File: src/rtl/ws2812_input_decoder.sv
// ws2812_input_decoder: WS2812 single-wire receiver. Classifies high pulses by width into bits, packs MSB-first bytes, reports the reset gap as frame_end.
// Ports: clk, rst (sync, active-high), din (async line) -> data_out[7:0], data_valid, frame_end, in_frame, error.
module ws2812_input_decoder #(
  parameter int INPUT_CLOCK = 12_000_000
) (
  input  logic       clk,
  input  logic       rst,
  input  logic       din,
  output logic [7:0] data_out,
  output logic       data_valid,
  output logic       frame_end,
  output logic       in_frame,
  output logic       error
);
  localparam int GLITCH = $rtoi(150e-9 * INPUT_CLOCK);
  localparam int THRESH = $rtoi(575e-9 * INPUT_CLOCK);
  localparam int MAXHIGH = $rtoi(2e-6 * INPUT_CLOCK);
  localparam int RESET_DETECT = $rtoi(50e-6 * INPUT_CLOCK);
  localparam int HW = $clog2(MAXHIGH + 2);
  localparam int LW = $clog2(RESET_DETECT + 1);
  localparam logic [HW-1:0] H_GLITCH = HW'(GLITCH);
  localparam logic [HW-1:0] H_THRESH = HW'(THRESH);
  localparam logic [HW-1:0] H_MAX = HW'(MAXHIGH);
  localparam logic [HW-1:0] H_SAT = HW'(MAXHIGH + 1);
  localparam logic [LW-1:0] L_GAP = LW'(RESET_DETECT);
  typedef enum logic [1:0] {SYNC, IDLE, HIGH, LOW} state_t;
  state_t state;
  logic s1, s, sp;
  logic [HW-1:0] h;
  logic [LW-1:0] l;
  logic [2:0] bit_cnt;
  logic [6:0] sh;
  logic rise, fall, bit_v;
  assign rise = s & ~sp;
  assign fall = ~s & sp;
  // h and l are registered run lengths of s, so on the falling-edge cycle h holds the full pulse width
  assign bit_v = h >= H_THRESH;
  always_ff @(posedge clk) begin
    if (rst) begin
      s1 <= 1'b0;
      s <= 1'b0;
      sp <= 1'b0;
      h <= '0;
      l <= '0;
      bit_cnt <= '0;
      sh <= '0;
      state <= SYNC;
      data_out <= '0;
      data_valid <= 1'b0;
      frame_end <= 1'b0;
      in_frame <= 1'b0;
      error <= 1'b0;
    end else begin
      s1 <= din;
      s <= s1;
      sp <= s;
      h <= s ? (h == H_SAT ? h : h + 1'b1) : '0;
      l <= s ? '0 : (l == L_GAP ? l : l + 1'b1);
      data_valid <= 1'b0;
      frame_end <= 1'b0;
      error <= 1'b0;
      case (state)
        SYNC: if (l == L_GAP) state <= IDLE;
        IDLE: if (rise) state <= HIGH;
        HIGH:
          if (h > H_MAX || (fall && h <= H_GLITCH)) begin
            error <= 1'b1;
            bit_cnt <= '0;
            in_frame <= 1'b0;
            state <= SYNC;
          end else if (fall) begin
            sh <= {sh[5:0], bit_v};
            bit_cnt <= bit_cnt + 1'b1;
            in_frame <= 1'b1;
            state <= LOW;
            if (bit_cnt == 3'd7) begin
              data_out <= {sh, bit_v};
              data_valid <= 1'b1;
            end
          end
        LOW:
          if (rise) state <= HIGH;
          else if (l == L_GAP) begin
            frame_end <= 1'b1;
            error <= bit_cnt != 3'd0;
            bit_cnt <= '0;
            in_frame <= 1'b0;
            state <= IDLE;
          end
      endcase
    end
  end
endmodule

File: config.mk
export PLATFORM = asap7
export DESIGN_NAME = ws2812_input_decoder
export DESIGN_NICKNAME = d
export VERILOG_FILES = /design/src/rtl/ws2812_input_decoder.sv
export SDC_FILE = /design/constraint.sdc
export NUM_CORES = 1
export LEC_CHECK = 0
export ABC_CLOCK_PERIOD_IN_PS = 370
export BUFFER_PORTS_ARGS = -buffer_cell BUFx2_ASAP7_75t_R
export CAP_MARGIN = 30
export CORE_AREA = 2 2 10.4 10.6
export CORNER = TC
export CTS_BUF_LIST = BUFx16f_ASAP7_75t_R
export DETAILED_ROUTE_END_ITERATION = 7
export DIE_AREA = 0 0 12.4 12.6
export GPL_ROUTABILITY_DRIVEN = 0
export PLACE_DENSITY_LB_ADDON = 0.08
export SYNTH_ARGS = -nofsm -noshare
export SYNTH_HDL_FRONTEND = slang
export SYNTH_SLANG_ARGS = --single-unit
File: constraint.sdc
# times in ps, capacitances in fF
create_clock -name clk -period 370 [get_ports clk]
set_input_delay 18.5 -clock clk [delete_from_list [all_inputs] [get_ports clk]]
set_output_delay 18.5 -clock clk [all_outputs]
set_load 1 [all_outputs]
==> run metrics, run 1 <==
Area contributors post-synth=DFFHQNx1, NAND2x1, OA211x2, AND3x1, INVx1; GRT Total Usage=3.42%; Final Hold Viols=0; Post-Syn Nets=212; Worst-path clk slew=11 ps; WHS Endpoint=state[1]; worst path cell trace=AND2x2 -> AOI21x1 -> OR5x1 -> NAND2x1 -> OA211x2; Max-cap violations=0; static leakage=30.0 nW; Synth top area share=45.1%; Worst slew margin=52.6%; drt drc=0; Crit-path slowest cell=OR5x1; Worst Reg-to-Reg Cells=5; worst-margin pin slew=152 ps; Area growth syn-to-layout=14.5%; GR Overflow Total=0; asr flop ratio synth=0%; Final nets=225; slowest stage delay, CP=99 ps; synthesized area=27.1 um^2; first-pass GRT wire length=706 um; final period utilization=81.3%; Critical Path Source Type=flop; final setup skew=2.87 ps; Core ar.=69.6 um^2; most frequent cells after synthesis=DFFHQNx1, INVx1, NAND2x1; CP arrival=327 ps; FF-to-FF End=data_out[6]; status=finished, final reports clean; DP Cell Count=276; die width=12.4 um; Tmin final=301 ps; CTS tree=done; setup tns final=0 ps; Max Slew Vio Count=0; crit-path leading delay family=simple AND/OR/NAND/NOR gates; drt initial violations=53; WL/cell=1.49 um; clk sinks=42; share of cells above drive strength 1=29.1%; die height=12.6 um; cts repair resizes=0; die area=156 um^2; Layout Cells excl Fill=285; cells after synthesis=209; HP Start=rst; Critical path buffers and inverters=0; Yosys cell types=28; post-synth top area cell=DFFHQNx1; port bufs=14; Hold/Removal Path Class=input port to flop; Clock Latency Late Sink=40 ps; Crit. End Element=flop; drt first pass iters=4; cts hold-fix bufs=1; pre-CTS WS=70.3 ps; Top FF cell, synth=DFFHQNx1; Fmax achieved=3320 MHz; routed vias=1676; Yosys reg bits=42; total CTS buffers=5; worst flop-to-flop path startpoint=h[2]; sequential share of the synthesized area=45.1%; PwrDens=9480 nW/um^2; Avg Cell Area, Syn=0.130 um^2; IO Pins=15; fillers=341; Final Power=0.295 mW; peak supply drop=0.00266 V; Worst EP required=397 ps; fin worst setup slack=69.2 ps; post-DR vias/cell=5.88; Setup violations, final=0; crit-path max FO=17; Post-CTS Setup Bufs=0; Routed Antenna Nets=0; Initial Util=39.0%; clock root buffer=BUFx16f; vias in the first global route=1626; Ys Warns=1; largest net degree at the start of global routing=24; Hold Path Stages=2; Std-Cell Rows=31; hpwl dp=313 um; unrepaired setup endpoints after global routing=no; most common cell in the netlist=DFFHQNx1; CTS Buffer Depth=2; critical path type=flop to flop; H-tree depth=2; Reg2Reg Setup Slack=69 ps; WL final=426 um; # diodes=0
[kinds of logic (layout without fill, tap and decap cells)]
family                 after synthesis  count (layout)  synth area share, %
AND/OR/NAND/NOR                     85              85                 28.8
AO/OA/AOI/OAI                       39              39                 16.2
XOR/XNOR                             4               4                 2.36
buffers and inverters               39              53                 7.52
flip-flops                          42              42                 45.1
[state kept, by name, summed over array words and instances (netlist names)]
name / count
l: 10
data_out: 8
sh: 7
h: 5
bit_cnt: 3
state: 2
data_valid: 1
error: 1
frame_end: 1
in_frame: 1
s: 1
s1: 1
sp: 1
[metal layers]
layer | vias to the layer above | routed length [um] | global-route usage (%)
M1 | 723 | - | -
M2 | 893 | 174 | 6.99
M3 | 44 | 221 | 7.17
M4 | 16 | 20 | 1.42
M5 | 0 | 10 | 0.996
M6 | 0 | 0 | 0
M7 | - | 0 | 0
[layout make-up]
| type | count | area [um^2] | area share, % |
|---|---|---|---|
| Multi-Input combinational cell | 128 | 12.9 | 41.4 |
| Sequential cell | 42 | 12.2 | 39.4 |
| Tap cell | 62 | 1.81 | 5.82 |
| Clock buffer | 5 | 1.60 | 5.16 |
| Inverter | 30 | 1.31 | 4.22 |
| Timing Repair Buffer | 15 | 1.09 | 3.52 |
| Clock inverter | 3 | 0.160 | 0.516 |
[through the flow]
| step | util [%] | area, um^2 | hold WS (ps) |
|---|---|---|---|
| after floorplan | - | 27.1 | 24.5 |
| after global placement | 42.0 | 29.2 | 42.2 |
| after detailed placement | 42.0 | 29.2 | 42.5 |
| after CTS | 44.7 | 31.1 | 13.5 |
| after global routing | 44.7 | 31.1 | 13.8 |
| final | 44.7 | 31.1 | 12.6 |
[cells in the final DEF, fill, tap and decap left out, drive strengths merged, types with 3 or more instances in the layout]
cell type and n:
OA211 17, XOR2 4, OR3 9, OR2 8
AOI21 3, AND3 15, AO21 9, OAI21 3
NAND2 23, AND4 5, DFFHQN 42, NOR2 9
AND2 10, INV 33, BUF 20, OA21 3
[how the worst max path moves through the flow]
stage,start,to,slack (ps),cells after the start
floorplan,l[0],l[9],103,5
global placement,h[2],data_out[3],78,5
detailed placement,h[2],data_out[6],70,5
CTS,h[2],data_out[6],73,5
global route,h[2],data_out[6],62,5
finish,h[2],data_out[6],69,5
[report_power, final]
| part | leakage, nW | total (mW) | internal, mW | switching, mW |
|---|---|---|---|---|
| Clock | 2.69 | 0.149 | 0.0953 | 0.0533 |
| Sequential | 9.22 | 0.139 | 0.137 | 0.00177 |
| Combinational | 18.1 | 0.00677 | 0.00305 | 0.00370 |
| Total | 30.0 | 0.295 | 0.236 | 0.0588 |
Power figures use the tool's default switching activity.
==> run 2: changes to the inputs <==
--- a/config.mk
+++ b/config.mk
@@ -5,7 +5,7 @@
 export SDC_FILE = /design/constraint.sdc
 export NUM_CORES = 1
 export LEC_CHECK = 0
-export ABC_CLOCK_PERIOD_IN_PS = 370
+export ABC_CLOCK_PERIOD_IN_PS = 284
 export BUFFER_PORTS_ARGS = -buffer_cell BUFx2_ASAP7_75t_R
 export CAP_MARGIN = 30
 export CORE_AREA = 2 2 10.4 10.6
==> constraint.sdc (replaced) <==
# times in ps, capacitances in fF
create_clock -name clk -period 284 [get_ports clk]
set_input_delay 14.2 -clock clk [delete_from_list [all_inputs] [get_ports clk]]
set_output_delay 14.2 -clock clk [all_outputs]
set_load 1 [all_outputs]
==> run 2 against run 1 <==
  * Final cell count grew 4.6%
  * Die area did not move
  * Routed wire length shrank 1.6%
  * Sequential power up 29%
  * Clock power rose by 28%
  * Clock-buffer cell count unchanged
  * Clock skew decreased by 0.59 ps
  * Sequential share of layout area fell by 1.6 points
  * Critical path type unchanged
==> run metrics, run 2 (same netlist as run 1, synthesis figures left out) <==
status=finished, final reports clean; slowest stage delay, CP=63 ps; static leakage=32.8 nW; WL/cell=1.41 um; routed vias=1744; crit-path max FO=4; port bufs=14; largest net degree at the start of global routing=18; Worst EP required=314 ps; Reg2Reg Setup Slack=25 ps; die area=156 um^2; CP arrival=289 ps; Worst slew margin=80.6%; total CTS buffers=5; Std-Cell Rows=31; biggest regs=l: 10 flops, data_out: 8 flops, sh: 7 flops; GRT Total Usage=3.46%; post-DR vias/cell=5.85; HP Start=din; GR Overflow Total=0; Max Slew Vio Count=0; Final Hold Viols=0; fin worst setup slack=24.7 ps; Biggest register=l; WHS Endpoint=s1; critical path type=flop to flop; DP Cell Count=290; unrepaired setup endpoints after global routing=no; CTS Buffer Depth=2; hpwl dp=316 um; Hold Path Stages=3; peak supply drop=0.00394 V; H-tree depth=2; Worst Reg-to-Reg Cells=5; Clock Latency Late Sink=40 ps; worst-margin pin slew=62.0 ps; Most common cell on crit path=OR3x1; # diodes=0; Layout Cells excl Fill=298; WL final=419 um; Final Power=0.383 mW; clock root buffer=BUFx16f; die height=12.6 um; Crit-path slowest cell=OR5x1; worst flop-to-flop path startpoint=l[4]; final period utilization=91.3%; setup tns final=0 ps; crit-path leading delay family=simple AND/OR/NAND/NOR gates; share of cells above drive strength 1=33.9%; Area growth syn-to-layout=19.3%; drt initial violations=65; final setup skew=2.28 ps; IO Pins=15; Tmin final=259 ps; cts repair resizes=0; clk sinks=42; most common library cell in the layout ignoring fill and taps=DFFHQNx1; Core ar.=69.6 um^2; Worst-path clk slew=11 ps; first-pass GRT wire length=730 um; Crit. End Element=flop; most frequent cells in the layout=DFFHQNx1, INVx1, NAND2x1, OA211x2; worst path cell trace=OR5x1 -> OR3x1 -> OR3x1 -> XOR2x2 -> AND2x4; Initial Util=39.0%; drt drc=0; Hold/Removal Path Class=input port to flop; Critical path buffers and inverters=0; pre-CTS WS=23.0 ps; Critical Path Source Type=flop; FF-to-FF End=l[9]; Fmax achieved=3860 MHz; Routed Antenna Nets=0; PwrDens=11800 nW/um^2; die width=12.4 um; Largest register FFs=10; vias in the first global route=1690; drt first pass iters=3; CTS tree=done; Setup violations, final=0; Final nets=239; Max-cap violations=0
## run 2: cell count changes in the layout (fill, tap and decap cells not counted)
| cell | delta |
|---|---|
| INVx1 | -2 |
| INVx3 | -1 |
| BUFx3 | +12 |
| BUFx6f | +2 |
| INVx2 | +2 |
## run 2: what timing repair did
action | 4_1_cts | 5_1_grt
hold buffers | 1 | 0
endpoints found under the hold margin | 1 | 0
setup buffers | 0 | 0
## run 2: per-stage QoR
step / util [%] / hold slack (ps) / area [um^2]
3_3_place_gp: 43.9 / 37.7 / 30.6
5_1_grt: 46.5 / 13.2 / 32.4
2_1_floorplan: - / 20.2 / 27.1
4_1_cts: 46.5 / 11.3 / 32.4
6_report: 46.5 / 12.0 / 32.4
3_5_place_dp: 43.9 / 37.5 / 30.6
## run 2: cell type report
cell class	count	area, um^2
inverters	30	1.31
multi-input cells	128	12.9
repair buffers	29	2.43
clock buffers	5	1.60
clock inverters	2	0.117
flip-flops and latches	42	12.2
well taps	62	1.81
fillers	372	37.2
## run 2: worst max path at each step
stage	from	to	slack, ps	cells past startpoint
floorplan	l[0]	l[9]	17	5
global placement	l[4]	l[9]	26	5
detailed placement	l[4]	l[9]	23	5
CTS	l[4]	l[9]	25	5
global route	l[4]	l[9]	19	5
finish	l[4]	l[9]	25	5
## run 2: worst min-delay path: stages
cell and delay, ps:
BUFx2 15, BUFx2 17, AND2x2 18
## run 2: metal layers
metal  track usage (%)  part of all wire (%)  wire (um)  up-vias
M5                1.02                   2.9         12        0
M4                1.24                   5.3         22       17
M7                   0                     0          0        -
M2                7.94                    42        176      925
M1                   -                     -          -      750
M3                6.65                    49        207       52
M6                   0                     0          0        0
## run 2: where the power goes
part | switching, mW | internal, mW | total, mW
Clock | 0.0673 | 0.123 | 0.191
Combinational | 0.00665 | 0.00598 | 0.0126
Sequential | 0.00102 | 0.179 | 0.180
Total | 0.0750 | 0.308 | 0.383
==> run 3: changes to the inputs <==
--- a/config.mk
+++ b/config.mk
@@ -8,11 +8,11 @@
 export ABC_CLOCK_PERIOD_IN_PS = 284
 export BUFFER_PORTS_ARGS = -buffer_cell BUFx2_ASAP7_75t_R
 export CAP_MARGIN = 30
-export CORE_AREA = 2 2 10.4 10.6
+export CORE_AREA = 1 1 10 10.2
 export CORNER = TC
 export CTS_BUF_LIST = BUFx16f_ASAP7_75t_R
 export DETAILED_ROUTE_END_ITERATION = 7
-export DIE_AREA = 0 0 12.4 12.6
+export DIE_AREA = 0 0 11 11.2
 export GPL_ROUTABILITY_DRIVEN = 0
 export PLACE_DENSITY_LB_ADDON = 0.08
 export SYNTH_ARGS = -nofsm -noshare
==> run 3 against run 2 <==
  * Non-clock buffer count rose by 1
  * Register-to-register slack got worse by 2 ps
  * Design area rose by 0.41%
  * Utilization fell by 5.8 points
  * Clock skew rose by 0.76 ps
  * Setup slack got worse by 1.5 ps
  * First-iteration DRC count fell by 17%
==> run metrics, run 3 (same netlist as run 1, synthesis figures left out) <==
crit-path max FO=4; die area=123 um^2; Fmax achieved=3830 MHz; die width=11 um; Largest register FFs=10; CP arrival=290 ps; Biggest register=l; vias in the first global route=1700; WL final=420 um; GRT Total Usage=4.44%; drt first pass iters=3; PwrDens=11900 nW/um^2; share of cells above drive strength 1=34.0%; first-pass GRT wire length=702 um; Worst EP required=314 ps; Final Hold Viols=0; Hold Path Stages=3; GR Overflow Total=0; Max-cap violations=0; Initial Util=34.0%; unrepaired setup endpoints after global routing=no; crit-path leading delay family=simple AND/OR/NAND/NOR gates; Worst-path clk slew=11 ps; setup tns final=0 ps; Hold/Removal Path Class=input port to flop; final period utilization=91.8%; Critical Path Source Type=flop; Clock Latency Late Sink=41 ps; Worst slew margin=72.3%; Crit-path slowest cell=OR5x1; Final Power=0.386 mW; final setup skew=3.04 ps; Max Slew Vio Count=0; clock root buffer=BUFx16f; routed vias=1751; cts hold-fix bufs=1; Std-Cell Rows=33; largest net degree at the start of global routing=18; critical path type=flop to flop; Layout Cells excl Fill=304; worst-margin pin slew=88.6 ps; Post-CTS Setup Bufs=0; clk sinks=42; # diodes=0; cts repair resizes=0; slowest stage delay, CP=64 ps; total CTS buffers=5; Tmin final=261 ps; peak supply drop=0.00275 V; fin worst setup slack=23.2 ps; Routed Antenna Nets=0; drt initial violations=54; Most common cell on crit path=OR3x1; pre-CTS WS=21.6 ps; Area growth syn-to-layout=19.8%; Worst Reg-to-Reg Cells=5; most frequent cells in the layout=DFFHQNx1, INVx1, NAND2x1, OA211x2; post-DR vias/cell=5.76; Final nets=240; CTS tree=done; status=finished, final reports clean; CTS Buffer Depth=2; IO Pins=15; DP Cell Count=295; drt drc=0; H-tree depth=2; WL/cell=1.38 um; Critical path buffers and inverters=0; Setup violations, final=0; Levels on crit path=5; worst path cell trace=OR5x1 -> OR3x1 -> OR3x1 -> XOR2x2 -> AND2x4; hpwl dp=303 um; static leakage=32.6 nW; Crit. End Element=flop; port bufs=14; most common library cell in the layout ignoring fill and taps=DFFHQNx1; biggest regs=l: 10 flops, data_out: 8 flops, sh: 7 flops; die height=11.2 um; Core ar.=79.9 um^2
-- run 3: cell count changes in the layout (fill, tap and decap cells not counted), sizes merged --
cell,previous run,this run
BUF,34,35
INV,32,33
-- run 3: report_power, final --
group          internal, mW  switching, mW  total, mW  leakage [nW]
clock                 0.124         0.0688      0.193          2.69
combinational       0.00596        0.00676     0.0127          20.7
sequential            0.179        0.00102      0.180          9.22
total                 0.309         0.0766      0.386          32.6
-- run 3: final timing paths --
check        slack (ps)  startpoint    to
min reg2reg          49          s1     s
max reg2reg          23        l[4]  l[9]
max                  23        l[4]  l[9]
min                  10         din    s1
-- run 3: final cells by class --
cell class	count	area [um^2]
clock buffer	5	1.60
clock inverter	3	0.160
fill	410	47.4
inverter	30	1.31
multi-input combinational	128	12.9
sequential	42	12.2
tap	66	1.92
timing repair buffer	30	2.41
-- run 3: routing by layer --
metal	vias up	routed length [um]	global-route usage, %
M1	753	-	-
M3	41	200	8.53
M7	-	0	0
M2	941	190	9.69
M4	16	18	1.72
M6	0	0	0
M5	0	12	1.82
-- run 3: metrics by stage --
stage / hold slack [ps] / cell area [um^2] / utilization [%]
2_1_floorplan: 20.2 / 27.1 / -
3_3_place_gp: 37.3 / 30.7 / 38.4
3_5_place_dp: 37.2 / 30.7 / 38.4
4_1_cts: 10.0 / 32.5 / 40.7
5_1_grt: 9.85 / 32.5 / 40.7
6_report: 10.5 / 32.5 / 40.7
-- run 3: tightest hold or removal path: stages --
cell,delay (ps)
BUFx2,15
BUFx2,17
AND2x2,17
